## src/rtl/conv_window_sequencer_if.sv

```systemverilog
// Beat bus between the window sequencer and the kernel MAC stage:
// one buffer read address per port plus window framing, with valid/ready.
interface conv_window_sequencer_if #(
    parameter int K          = 5,
    parameter int ADDR_WIDTH = 32
);
    logic [K*ADDR_WIDTH-1:0] rd_addr_NP;
    logic                    addr_valid;
    logic                    ready;
    logic                    win_first;
    logic                    win_last;

    modport master (
        output rd_addr_NP, addr_valid, win_first, win_last,
        input  ready
    );

    modport slave (
        input  rd_addr_NP, addr_valid, win_first, win_last,
        output ready
    );
endinterface

```

## src/rtl/conv_window_sequencer.sv

```systemverilog
// Read-address sequencer for the K-port data buffer. Sweeps every valid
// KxK window of a row-major IMG_W x IMG_H map, one beat per kernel row,
// each beat carrying K consecutive addresses (one per read port).
module conv_window_sequencer #(
    parameter int                    IMG_W      = 32,
    parameter int                    IMG_H      = 32,
    parameter int                    K          = 5,
    parameter int                    ADDR_WIDTH = 32,
    parameter logic [ADDR_WIDTH-1:0] BASE_ADDR  = '0
) (
    input  logic                    clk,
    input  logic                    rst_n,
    input  logic                    start,
    conv_window_sequencer_if.master bus,
    output logic                    busy,
    output logic                    done
);
    localparam logic [1:0] S_IDLE = 2'd0;
    localparam logic [1:0] S_RUN  = 2'd1;
    localparam logic [1:0] S_DONE = 2'd2;

    localparam int KW = $clog2(K + 1);
    localparam int XW = $clog2(IMG_W + 1);
    localparam int YW = $clog2(IMG_H + 1);

    localparam logic [KW-1:0]         KR_MAX = KW'(K - 1);
    localparam logic [XW-1:0]         OX_MAX = XW'(IMG_W - K);
    localparam logic [YW-1:0]         OY_MAX = YW'(IMG_H - K);
    localparam logic [ADDR_WIDTH-1:0] W_STEP = ADDR_WIDTH'(IMG_W);
    localparam logic [ADDR_WIDTH-1:0] K_STEP = ADDR_WIDTH'(K);
    localparam logic [ADDR_WIDTH-1:0] ONE    = ADDR_WIDTH'(1);

    logic [1:0]                         state;
    logic [KW-1:0]                      kr, nxt_kr;
    logic [XW-1:0]                      ox;
    logic [YW-1:0]                      oy;
    // win_ptr: address of the window's top-left element; row_ptr: port-0
    // address of the current kernel row. Both advance by adds only.
    logic [ADDR_WIDTH-1:0]              win_ptr, row_ptr, nxt_win, nxt_row;
    logic [K-1:0][ADDR_WIDTH-1:0]       addr_q;
    logic                               valid_q, first_q, last_q;
    logic                               accept, last_kr, last_ox, last_oy;
    logic                               final_beat, load;

    assign bus.rd_addr_NP = addr_q;
    assign bus.addr_valid = valid_q;
    assign bus.win_first  = first_q;
    assign bus.win_last   = last_q;

    // addr_valid is high exactly while in RUN, so acceptance needs only ready
    assign accept     = (state == S_RUN) && bus.ready;
    assign last_kr    = (kr == KR_MAX);
    assign last_ox    = (ox == OX_MAX);
    assign last_oy    = (oy == OY_MAX);
    assign final_beat = last_kr && last_ox && last_oy;
    assign nxt_kr     = last_kr ? '0 : kr + KW'(1);

    // Next window/row pointers: down one map row within a window, one
    // column right between windows, and +K (= +IMG_W-(IMG_W-K)) on row wrap
    always_comb begin
        nxt_win = win_ptr;
        nxt_row = row_ptr;
        load    = 1'b0;
        if (state == S_IDLE && start) begin
            nxt_win = BASE_ADDR;
            nxt_row = BASE_ADDR;
            load    = 1'b1;
        end else if (accept && !final_beat) begin
            load = 1'b1;
            if (!last_kr) begin
                nxt_row = row_ptr + W_STEP;
            end else if (!last_ox) begin
                nxt_win = win_ptr + ONE;
                nxt_row = win_ptr + ONE;
            end else begin
                nxt_win = win_ptr + K_STEP;
                nxt_row = win_ptr + K_STEP;
            end
        end
    end

    // Registered pointers and per-port addresses; held during stalls
    always_ff @(posedge clk or negedge rst_n) begin
        if (!rst_n) begin
            win_ptr <= '0;
            row_ptr <= '0;
            addr_q  <= '0;
        end else if (load) begin
            win_ptr <= nxt_win;
            row_ptr <= nxt_row;
            for (int c = 0; c < K; c++) addr_q[c] <= nxt_row + ADDR_WIDTH'(c);
        end
    end

    // FSM, window counters and registered status/framing outputs
    always_ff @(posedge clk or negedge rst_n) begin
        if (!rst_n) begin
            state   <= S_IDLE;
            kr      <= '0;
            ox      <= '0;
            oy      <= '0;
            valid_q <= 1'b0;
            first_q <= 1'b0;
            last_q  <= 1'b0;
            busy    <= 1'b0;
            done    <= 1'b0;
        end else begin
            case (state)
                S_IDLE: begin
                    done <= 1'b0;
                    if (start) begin
                        state   <= S_RUN;
                        kr      <= '0;
                        ox      <= '0;
                        oy      <= '0;
                        valid_q <= 1'b1;
                        busy    <= 1'b1;
                        first_q <= 1'b1;
                        last_q  <= (K == 1);
                    end
                end
                S_RUN: begin
                    if (accept) begin
                        if (final_beat) begin
                            state   <= S_DONE;
                            valid_q <= 1'b0;
                            busy    <= 1'b0;
                            done    <= 1'b1;
                            first_q <= 1'b0;
                            last_q  <= 1'b0;
                        end else begin
                            kr      <= nxt_kr;
                            first_q <= (nxt_kr == '0);
                            last_q  <= (nxt_kr == KR_MAX);
                            if (last_kr) begin
                                ox <= last_ox ? '0 : ox + XW'(1);
                                if (last_ox) oy <= oy + YW'(1);
                            end
                        end
                    end
                end
                S_DONE: begin
                    done  <= 1'b0;
                    state <= S_IDLE;
                end
                default: state <= S_IDLE;
            endcase
        end
    end
endmodule

```

## src/flat_wrapper.sv

```systemverilog
// flat-port wrapper written by rule: the top's interface ports become plain ports
module conv_window_sequencer_flat 
#(
    parameter int                    IMG_W      = 32,
    parameter int                    IMG_H      = 32,
    parameter int                    K          = 5,
    parameter int                    ADDR_WIDTH = 32,
    parameter logic [ADDR_WIDTH-1:0] BASE_ADDR  = '0
)
  (clk, rst_n, start, busy, done, bus_rd_addr_NP, bus_addr_valid, bus_win_first, bus_win_last, bus_ready);
  conv_window_sequencer_if #(.K(K), .ADDR_WIDTH(ADDR_WIDTH)) bus_i ();
  input  logic clk;
  input  logic rst_n;
  input  logic start;
  output logic busy;
  output logic done;
  output wire logic [$bits(bus_i.rd_addr_NP)-1:0] bus_rd_addr_NP;
  output wire logic [$bits(bus_i.addr_valid)-1:0] bus_addr_valid;
  output wire logic [$bits(bus_i.win_first)-1:0] bus_win_first;
  output wire logic [$bits(bus_i.win_last)-1:0] bus_win_last;
  input wire logic [$bits(bus_i.ready)-1:0] bus_ready;
  assign bus_rd_addr_NP = bus_i.rd_addr_NP;
  assign bus_addr_valid = bus_i.addr_valid;
  assign bus_win_first = bus_i.win_first;
  assign bus_win_last = bus_i.win_last;
  assign bus_i.ready = bus_ready;
  conv_window_sequencer #(.IMG_W(IMG_W), .IMG_H(IMG_H), .K(K), .ADDR_WIDTH(ADDR_WIDTH), .BASE_ADDR(BASE_ADDR)) u_core (.clk(clk), .rst_n(rst_n), .start(start), .bus(bus_i), .busy(busy), .done(done));
endmodule
```

## config.mk

```make
export PLATFORM = asap7
export DESIGN_NAME = conv_window_sequencer_flat
export DESIGN_NICKNAME = d
export VERILOG_FILES = /design/src/rtl/conv_window_sequencer_if.sv /design/src/rtl/conv_window_sequencer.sv /design/src/flat_wrapper.sv
export SDC_FILE = /design/constraint.sdc
export NUM_CORES = 1
export LEC_CHECK = 0
export BUFFER_PORTS_ARGS = -buffer_cell BUFx2_ASAP7_75t_R
export CELL_PAD_IN_SITES_DETAIL_PLACEMENT = 1
export CELL_PAD_IN_SITES_GLOBAL_PLACEMENT = 2
export CORE_ASPECT_RATIO = 2
export CORE_MARGIN = 2
export CORE_UTILIZATION = 40
export CORNER = BC
export DETAILED_ROUTE_END_ITERATION = 7
export PLACE_DENSITY_LB_ADDON = 0.25
export RECOVER_POWER = 50
export SETUP_SLACK_MARGIN = 40.0
export SLEW_MARGIN = 5
export SYNTH_ARGS = -nofsm -noshare
export SYNTH_HDL_FRONTEND = slang
export SYNTH_SLANG_ARGS = --single-unit
```

## constraint.sdc

```tcl
# times in ps, capacitances in fF
create_clock -name clk -period 1485 [get_ports clk]
set_clock_uncertainty 15 [all_clocks]
set_input_delay 297 -clock clk [delete_from_list [all_inputs] [get_ports clk]]
set_output_delay 297 -clock clk [all_outputs]
set_load 0.5 [all_outputs]
```

==> impl_metrics.tcl, run 1 <==
set metrics [dict create \
    hold_violations 0 \
    switching_share 0.395 \
    cts_tree "done" \
    wl_um 6150 \
    post_cts_resized 0 \
    synth_seq_cells 209 \
    fp-row-count 118 \
    syn_inst 1541 \
    dr_wl_m4_um 556 \
    synth_area_per_cell_sq_um 0.133 \
    seq_area_frac_synth 0.385 \
    start_util 0.405 \
    hpwl_um 4600 \
    worst-r2r-cell-count 14 \
    hp-class "flip-flop to flip-flop" \
    hold_start "u_core.busy" \
    p_int_mw 0.508 \
    pwr-share-clk 0.193 \
    root_buffer "BUFx8" \
    syn_area_sq_um 206 \
    grt_util_all_layers 0.0975 \
    wl_m2_um 2390 \
    async_reset_ff_frac 1.00 \
    seqPwrFrac 0.340 \
    min_to "u_core.busy" \
    drc 0 \
    h-tree-depth 1 \
    synth.distinct_cells 46 \
    yosysWarnings 1 \
    slew_violations 99 \
    cpLargestDelayFamily "simple AND/OR/NAND/NOR gates" \
    finalCritPeriodShare 0.503 \
    holdPathStages 1 \
    max_slew_margin -0.138 \
    grt_overflow 0 \
    nFillCells 3427 \
    max-cap-violations 1 \
    synth_xor_area_frac 0.0774 \
    clkTransAtPathRegs_ps 14 \
    die_area_sq_um 722 \
    crit_fanout 51 \
    place.gp.congestion 0.576 \
    worstMarginPinSlew_ps 364 \
    cts_setup_buffers 0 \
    setup.worst_path.start_class "primary input" \
    fin_ws_ps 738 \
    grt_pass1_vias 13917 \
    fp.dieW_um 20.0 \
    cts_sinks 209 \
    port_buffers 168 \
    synth_compound_area_frac 0.200 \
    synth_comb_area_leader "simple AND/OR/NAND/NOR gates" \
    cts_made_buffers 12 \
    crit_required_ps 1517 \
    r2r_slack_ps 831 \
    rr_startpoint "u_core.ox[0]" \
    violations "capacitance limit, slew limit" \
    synth-simple-area-share 0.247 \
    diodes 0 \
    crit_chain "BUFx2 > INVx1 > OR3x1 > AND2x2 > BUFx3 > AOI221x1 > OR4x1 > OR3x1 > OR4x1 > XOR2x2 > OA21x2" \
    grt_pass1_wl_um 8900 \
    dieHeight_um 36.1 \
    clock_latency_ps 65 \
    holdBufCountCts 0 \
    peakVddDrop_mv 1.85 \
    startpoint "start" \
    combPwrFrac 0.468 \
    crit_arrival_ps 779 \
    top_layer "M5" \
    p_leak_nw 118 \
    grt_max_degree 104 \
    fmax_mhz 1340 \
    reg2reg_to "u_core.bus.rd_addr_NP[60]" \
    drt-initial-drc-count 312 \
    holdWs_ps 23.3 \
    place_ws_ps 702 \
    final_cell_mix "INVx1 (225), DFFASRHQNx1 (209), TIEHIx1 (209), BUFx2 (173), AO21x1 (155)" \
    status "finished, violations left" \
    wl_per_cell_um 2.97 \
    min_period_ps 747 \
    nets 1835 \
    core_sq_um 508 \
    crit_type "primary input to flip-flop" \
    rsz0062_at_grt "false" \
    cp_slowest_cell "OR3x1" \
    vias 15882 \
    viasPerCell 7.67 \
    m3_length_um 3100 \
    path_buf_inv 3 \
    powerDensity_nw_per_um2 3640 \
    final_common_cell "INVx1" \
    areaGrowthSynthToFinish_pct 12.3 \
    cts_buffer_depth 3 \
    pin_count 169 \
    crit_path_end_kind "flip-flop" \
    ant_nets 0 \
    final_layout_size_suffix_gt1_frac 0.265 \
    synth-adder-area-share 0.000993 \
    fin_setup_tns_ps 0 \
    synth_flop_cell "DFFASRHQNx1" \
    first_pass_iters 4 \
    setup_violations 0 \
    critPathMaxStageDelay_ps 80 \
    switching_power_mw 0.331 \
]
## through the flow
| stage | cell area (sq um) | util | instances | total power, mW |
|---|---|---|---|---|
| finish | 231 | 0.455 | 2072 | 0.839 |
| global route | 231 | 0.455 | 2072 | 0.869 |
| CTS | 231 | 0.455 | 2072 | 0.843 |
| detailed placement | 226 | 0.446 | 2052 | 0.682 |
| global placement | 226 | 0.446 | 2052 | 0.681 |
| floorplan | 215 | - | 1749 | 0.576 |
## per-layer routing
metal | vias to the layer above | global-route usage
M7 | - | 0
M6 | 0 | 0
M5 | 0 | 0.0150
M4 | 71 | 0.0264
M3 | 887 | 0.206
M2 | 9313 | 0.224
M1 | 5611 | -
## worst register-to-register path, stage delays in order (launching register included)
cell         delay, ps
DFFASRHQNx1         57
NOR2x1              16
AND4x1              47
INVx2               23
FAx1                55
INVx1               40
OR5x1               84
OR5x1               60
AO32x1              33
OA22x2              31
AO221x1             37
OR5x1               68
OR4x1               45
AND2x2              16
AOI22x1             11
## registers in the layout (all words and copies together), names as in the netlist
name	count
u_core.bus.rd_addr_NP	126
u_core.win_ptr	32
u_core.row_ptr	30
u_core.ox	6
u_core.oy	6
u_core.kr	3
u_core.state	2
u_core.bus.win_first	1
u_core.bus.win_last	1
u_core.busy	1
u_core.done	1
## cells by family after synthesis
logic type | after synthesis
xor+xnor | 99
flops | 209
buf+inv | 336
simple gates | 540
compound gates | 355
other cells | 1
fa+ha+maj | 1
## synthesized netlist by cell type, types with 8 or more instances
cell type,count,area share
AO211x2,8,0.0091
OR3x1,121,0.051
OA21x2,51,0.025
XOR2x2,29,0.023
BUFx3,13,0.0055
OR2x2,42,0.018
AND3x1,115,0.049
XNOR2x2,68,0.053
BUFx2,92,0.033
OR5x1,25,0.014
NOR2x1,56,0.024
AO21x1,155,0.066
NOR3x1,18,0.014
OR4x1,51,0.025
INVx1,225,0.048
AOI22x1,9,0.0064
OA211x2,12,0.0068
OA31x2,17,0.018
AO221x1,12,0.0085
AND2x2,39,0.017
OAI21x1,36,0.020
AND4x1,18,0.0089
NAND2x1,45,0.019
DFFASRHQNx1,209,0.39
AOI21x1,17,0.0096
OA22x2,9,0.0064
OAI22x1,12,0.0085
## power by group through the flow
stage	clock network [mW]	registers, mW	logic (mW)
after floorplan	0	0.275	0.301
after global placement	0	0.289	0.392
after detailed placement	0	0.289	0.394
after CTS	0.164	0.285	0.395
after global routing	0.168	0.288	0.413
final	0.162	0.285	0.392
## final cells by class
| cell class | instances | area [sq um] | share of cell area |
|---|---|---|---|
| clock buffer | 17 | 4.39 | 0.0190 |
| clock inverter | 3 | 0.292 | 0.00126 |
| inverter | 227 | 9.96 | 0.0431 |
| multi-input combinational | 995 | 108 | 0.468 |
| sequential | 209 | 79.2 | 0.343 |
| tap | 236 | 6.88 | 0.0298 |
| tie | 209 | 9.14 | 0.0396 |
| timing repair buffer | 176 | 12.9 | 0.0561 |
## worst max-delay path by stage
stage	end	cells after the start
6_report	u_core.bus.rd_addr_NP[58]	11
5_1_grt	u_core.bus.rd_addr_NP[122]	11
4_1_cts	u_core.bus.rd_addr_NP[122]	12
3_5_place_dp	u_core.bus.rd_addr_NP[122]	12
3_3_place_gp	u_core.bus.rd_addr_NP[58]	12
2_1_floorplan	u_core.bus.rd_addr_NP[125]	12
Note: power is estimated with default switching activity, not from simulation.
==> inputs of run 2 (changes only) <==
- ABC_AREA: not set -> 1
- CORE_UTILIZATION: 40 -> 36
- clock period: 1485 -> 680 ps (I/O delays scaled with it)
==> run 2 against run 1 <==
The run now ends clean; non-clock buffer count increased by 5; critical path type is now flip-flop to flip-flop; die area increased by 13%; critical path depth increased by 4.
==> impl_metrics.tcl, run 2 <==
set metrics [dict create \
    fp-row-count 126 \
    dieHeight_um 38.4 \
    grt_pass1_vias 14849 \
    largest_reg_flops 126 \
    areaGrowthSynthToFinish_pct 14.1 \
    crit_required_ps 711 \
    min_period_ps 537 \
    cts_buffer_depth 3 \
    async_reset_ff_frac 1.00 \
    drc 0 \
    grt_pass1_wl_um 9120 \
    crit_arrival_ps 568 \
    crit_fanout 55 \
    finalCritPeriodShare 0.789 \
    synth_top_area_share 0.371 \
    clock_latency_ps 64 \
    synth.largest_area_cell "DFFASRHQNx1" \
    grt_overflow 0 \
    rsz0062_at_grt "false" \
    clkTransAtPathRegs_ps 15 \
    synth.area.top_cells "DFFASRHQNx1 (37%), NOR2x1 (10%), NAND2x1 (8.9%), INVx1 (6.6%), OAI21x1 (5.6%)" \
    wl_m2_um 2230 \
    peakVddDrop_mv 2.70 \
    synth.distinct_cells 38 \
    r2r_slack_ps 143 \
    holdBufCountCts 0 \
    synth.most_common_cell "INVx1" \
    grt_util_all_layers 0.0896 \
    yosysWarnings 1 \
    crit_path_end "u_core.bus.rd_addr_NP[60]" \
    cts_setup_buffers 0 \
    hold_violations 0 \
    slew_violations 0 \
    seq_area_frac_synth 0.371 \
    hp-class "flip-flop to flip-flop" \
    first_pass_iters 4 \
    final_layout_size_suffix_gt1_frac 0.192 \
    fin_setup_tns_ps 0 \
    syn_inst 1701 \
    fp.dieW_um 21.2 \
    p_leak_nw 115 \
    nFillCells 3881 \
    place.gp.congestion 0.608 \
    synth_seq_cells 209 \
    final_cell_mix "INVx1 (324), NOR2x1 (250), NAND2x1 (218), DFFASRHQNx1 (209), TIEHIx1 (209)" \
    final_common_cell "INVx1" \
    vias 15479 \
    h-tree-depth 1 \
    grt_max_degree 103 \
    synth_flop_cell "DFFASRHQNx1" \
    diodes 0 \
    m3_length_um 3450 \
    setup.worst_path.start_class "flip-flop" \
    nets 2053 \
    ant_nets 0 \
    die_area_sq_um 816 \
    root_buffer "BUFx8" \
    synth_area_per_cell_sq_um 0.126 \
    viasPerCell 6.71 \
    pin_count 169 \
    crit_type "flip-flop to flip-flop" \
    regArea_sq_um 79.2 \
    crit_path_end_kind "flip-flop" \
    hpwl_um 5010 \
    fmax_mhz 1860 \
    dr_wl_m4_um 381 \
    worst-r2r-cell-count 15 \
    multiInputGateArea_sq_um 115 \
    setup_violations 0 \
    start_util 0.367 \
    wl_um 6220 \
    core_sq_um 582 \
    wl_per_cell_um 2.70 \
    max-cap-violations 0 \
    drt-initial-drc-count 288 \
    status "complete, no violations" \
    placed_area_sq_um 239 \
    cts_tree "done" \
    startpoint "u_core.kr[0]" \
    port_buffers 168 \
    max_slew_margin 0.265 \
    cts_sinks 209 \
    synth_commonest_cells "INVx1 (324), NOR2x1 (250), NAND2x1 (217)" \
    cts_made_buffers 13 \
    post_cts_resized 0 \
    powerDensity_nw_per_um2 10300 \
    worstMarginPinSlew_ps 235 \
    rr_startpoint "u_core.kr[0]" \
    post-route-cell-area_sq_um 244 \
    syn_area_sq_um 214 \
    reg2reg_to "u_core.bus.rd_addr_NP[60]" \
]
-- run 2: cell types whose count changed after synthesis, sizes merged, moves of 65 or more --
cell   change
OR3      -120
AOI21     +76
XNOR2     -65
INV      +105
NOR2     +204
NAND2    +193
AND3      -84
OAI21     +67
-- run 2: worst min path at each step --
stage	from	endpoint	slack, ps	cells past startpoint
floorplan	u_core.bus.rd_addr_NP[136]	u_core.bus.rd_addr_NP[136]	22	1
global placement	u_core.bus.rd_addr_NP[34]	u_core.bus.rd_addr_NP[34]	23	1
detailed placement	u_core.bus.rd_addr_NP[74]	u_core.bus.rd_addr_NP[74]	23	1
CTS	u_core.bus.rd_addr_NP[101]	u_core.bus.rd_addr_NP[101]	24	1
global route	u_core.bus.rd_addr_NP[101]	u_core.bus.rd_addr_NP[101]	25	1
finish	u_core.bus.rd_addr_NP[37]	u_core.bus.rd_addr_NP[37]	23	1
-- run 2: worst max-delay path: stages, from the launching register on --
cell and delay (ps):
DFFASRHQNx1 52, AND2x2 25, NAND2x1 19, INVx6 19, NAND3x1 40, NAND2x2 43, NAND2x2 65, BUFx6f 39
NOR2x1 21, AOI21x1 17, INVx1 15, NAND2x1 17, NOR3x1 22, NAND3x1 31, NOR3x1 15, NOR2x1 9
-- run 2: per-layer routing --
metal  track usage  vias up  part of all wire
M7               0        -                 0
M6               0        0                 0
M5          0.0173        0             0.024
M4          0.0225       97             0.061
M3           0.210      542              0.56
M2           0.179     9079              0.36
M1               -     5761                 -
-- run 2: area by class of cell --
type                    instances  area share
repair buffers                181      0.0552
tie cells                     209      0.0375
flip-flops and latches        209       0.325
inverters                     332      0.0603
clock inverters                 5     0.00191
clock buffers                  16      0.0179
multi-input cells            1102       0.472
well taps                     252      0.0302
-- run 2: cell families after synthesis --
group,Yosys count,synth area share
xor gates and xnor gates,63,0.0477
buffers and inverters,389,0.0896
DFF,209,0.371
other,1,0.000205
AOI/OAI and AO/OA,399,0.202
adders and majority gates,1,0.000956
and+or+nand+nor,639,0.288
-- run 2: where the power goes --
part | total, mW | switching, mW | internal (mW) | leakage, nW
sequential | 0.818 | 0.156 | 0.662 | 23.5
combinational | 1.32 | 0.755 | 0.567 | 86.8
clock | 0.364 | 0.179 | 0.186 | 4.69
-- run 2: through the flow --
step | util | cells | total power [mW] | hold slack, ps | setup slack (ps)
after floorplan | - | 1909 | 1.80 | 21.9 | 228
after global placement | 0.410 | 2285 | 2.15 | 23.3 | 143
after detailed placement | 0.410 | 2285 | 2.16 | 23.2 | 134
after CTS | 0.419 | 2306 | 2.53 | 23.6 | 146
after global routing | 0.418 | 2306 | 2.61 | 24.6 | 123
final | 0.418 | 2306 | 2.50 | 23.4 | 143
==> inputs of run 3 (changes only) <==
- ABC_AREA: 1 -> 0
- clock period: 680 -> 440 ps (I/O delays scaled with it)
==> run 3 against run 2 <==
The run now ends with setup timing unresolved; total power up 20%; clock power up 60%; global-route usage increased by 0.46 points; via count rose by 5.5%; register-to-register slack got worse by 150 ps; highest routed layer unchanged; sequential cell count did not move; largest cell class unchanged; non-clock buffer count grew 173; utilization increased by 2.9 points; hold slack about the same; final cell count fell by 1.9%; sequential share of layout area shrank 1.0 points.
==> impl_metrics.tcl, run 3 (same netlist as run 1, synthesis figures left out) <==
set metrics [dict create \
    status "finished, violations left" \
    violations "setup timing" \
    cpLargestDelayFamily "simple AND/OR/NAND/NOR gates" \
    critPathMaxStageDelay_ps 51 \
    placed_area_sq_um 242 \
    slew_violations 0 \
    worstMarginPinSlew_ps 220 \
    hold_violations 0 \
    setup_violations 33 \
    fp.dieW_um 20.9 \
    hp-class "flip-flop to flip-flop" \
    largest_reg_flops 126 \
    vias 16336 \
    cts_sinks 209 \
    holdPathStages 1 \
    nets 2013 \
    crit_required_ps 471 \
    crit_fanout 7 \
    crit_path_end_kind "flip-flop" \
    final_common_cell "INVx1" \
    wl_m2_um 2240 \
    final_cell_mix "INVx1 (224), DFFASRHQNx1 (209), TIEHIx1 (209), BUFx2 (173), AO21x1 (153)" \
    max_slew_margin 0.313 \
    crit_type "flip-flop to flip-flop" \
    start_util 0.366 \
    clkTransAtPathRegs_ps 17 \
    powerDensity_nw_per_um2 11900 \
    final_layout_size_suffix_gt1_frac 0.351 \
    max-cap-violations 0 \
    crit_chain "NOR2x1 > AND4x2 > INVx5 > FAx1 > BUFx3 > INVx5 > OR5x1 > OR5x1 > AO32x1 > OA22x2 > AO221x2 > OR5x2 > BUFx6f > NOR3x2 > XNOR2x2 > AO21x1" \
    port_buffers 168 \
    hpwl_um 5020 \
    m3_length_um 3460 \
    grt_pass1_wl_um 9350 \
    cts_tree "done" \
    reg2reg_to "u_core.bus.rd_addr_NP[88]" \
    path_buf_inv 4 \
    holdBufCountCts 0 \
    min_period_ps 449 \
    hold_start "u_core.bus.rd_addr_NP[151]" \
    grt_pass1_vias 15214 \
    drt-initial-drc-count 326 \
    first_pass_iters 4 \
    pin_count 169 \
    p_leak_nw 148 \
    holdWs_ps 23.4 \
    grt_max_degree 105 \
    viasPerCell 7.22 \
    drc 0 \
    areaGrowthSynthToFinish_pct 22.4 \
    top_layer "M5" \
    ant_nets 0 \
    cts_made_buffers 12 \
    worst-r2r-cell-count 16 \
    core_sq_um 562 \
    root_buffer "BUFx8" \
    grt_overflow 0 \
    clock_latency_ps 65 \
    fin_ws_ps -8.98 \
    die_area_sq_um 790 \
    peakVddDrop_mv 4.61 \
    cts_buffer_depth 3 \
    crit_arrival_ps 480 \
    finalCritPeriodShare 1.02 \
    setup.worst_path.start_class "flip-flop" \
    nFillCells 3738 \
    rr_startpoint "u_core.ox[1]" \
    fp-row-count 124 \
    dr_wl_m4_um 384 \
    place.gp.congestion 0.596 \
    grt_util_all_layers 0.0942 \
    rsz0062_at_grt "true" \
    fmax_mhz 2230 \
    min_to "u_core.bus.rd_addr_NP[151]" \
    r2r_slack_ps -9 \
    h-tree-depth 1 \
    wl_per_cell_um 2.80 \
    cp_slowest_cell "OR5x2" \
    dieHeight_um 37.8 \
    post-route-cell-area_sq_um 252 \
    wl_um 6330 \
    diodes 0 \
]
-- run 3: changes by cell type in the layout (fill, tap and decap cells not counted), moves of 40 or more --
cell and change:
NAND2x1 -176, BUFx3 +139, OR4x1 +40, XNOR2x2 +63, INVx1 -100, AND3x1 +80, AOI21x1 -76, NOR2x1 -206
OR3x1 +109, OAI21x1 -67
-- run 3: where the power goes --
| part | switching [mW] | total (mW) | internal, mW |
|---|---|---|---|
| clock network | 0.262 | 0.584 | 0.322 |
| registers | 0.133 | 0.938 | 0.804 |
| logic | 0.741 | 1.47 | 0.731 |
-- run 3: cell type report --
type | instances | area [sq um] | area share
clock buffer | 19 | 5.02 | 0.0199
clock inverter | 1 | 0.350 | 0.00139
inverter | 227 | 10.1 | 0.0400
multi-input combinational | 995 | 110 | 0.438
sequential | 209 | 79.2 | 0.315
tap | 248 | 7.23 | 0.0287
tie | 209 | 9.14 | 0.0363
timing repair buffer | 354 | 30.4 | 0.121
-- run 3: worst max path at each step --
stage                       startpoint                         end  slack, ps  cells after the start
after floorplan           u_core.ox[0]  u_core.bus.rd_addr_NP[122]        -29                     18
after global placement    u_core.ox[1]   u_core.bus.rd_addr_NP[88]        -20                     16
after detailed placement  u_core.ox[1]   u_core.bus.rd_addr_NP[92]        -23                     16
after CTS                 u_core.ox[0]   u_core.bus.rd_addr_NP[90]         -6                     17
after global routing      u_core.ox[0]   u_core.bus.rd_addr_NP[95]        -20                     16
final                     u_core.ox[1]   u_core.bus.rd_addr_NP[88]         -9                     16
-- run 3: per-layer routing --
layer / track usage / vias up
M1: - / 5965
M4: 0.0163 / 137
M6: 0 / 0
M5: 0.0261 / 0
M2: 0.193 / 9521
M3: 0.217 / 713
M7: 0 / -
-- run 3: what timing repair did --
action / CTS / global route
setup buffers: 14 / 13
setup endpoints to repair: 99 / 100
pin swaps: 44 / 31
cloned: 1 / 0
gates resized for setup: 31 / 14
endpoints found under the hold margin: 0 / 0
-- run 3: metrics by stage --
step            util  setup WS [ps]  setup TNS [ps]  total power [mW]  std cells
2_1_floorplan      -          -28.8            -592              1.94       1749
3_3_place_gp   0.430          -19.7            -487              2.41       2214
3_5_place_dp   0.430          -23.5            -658              2.42       2214
4_1_cts        0.445          -5.84           -79.0              3.02       2249
5_1_grt        0.448          -19.9            -751              3.11       2262
6_report       0.448          -8.98            -136              2.99       2262
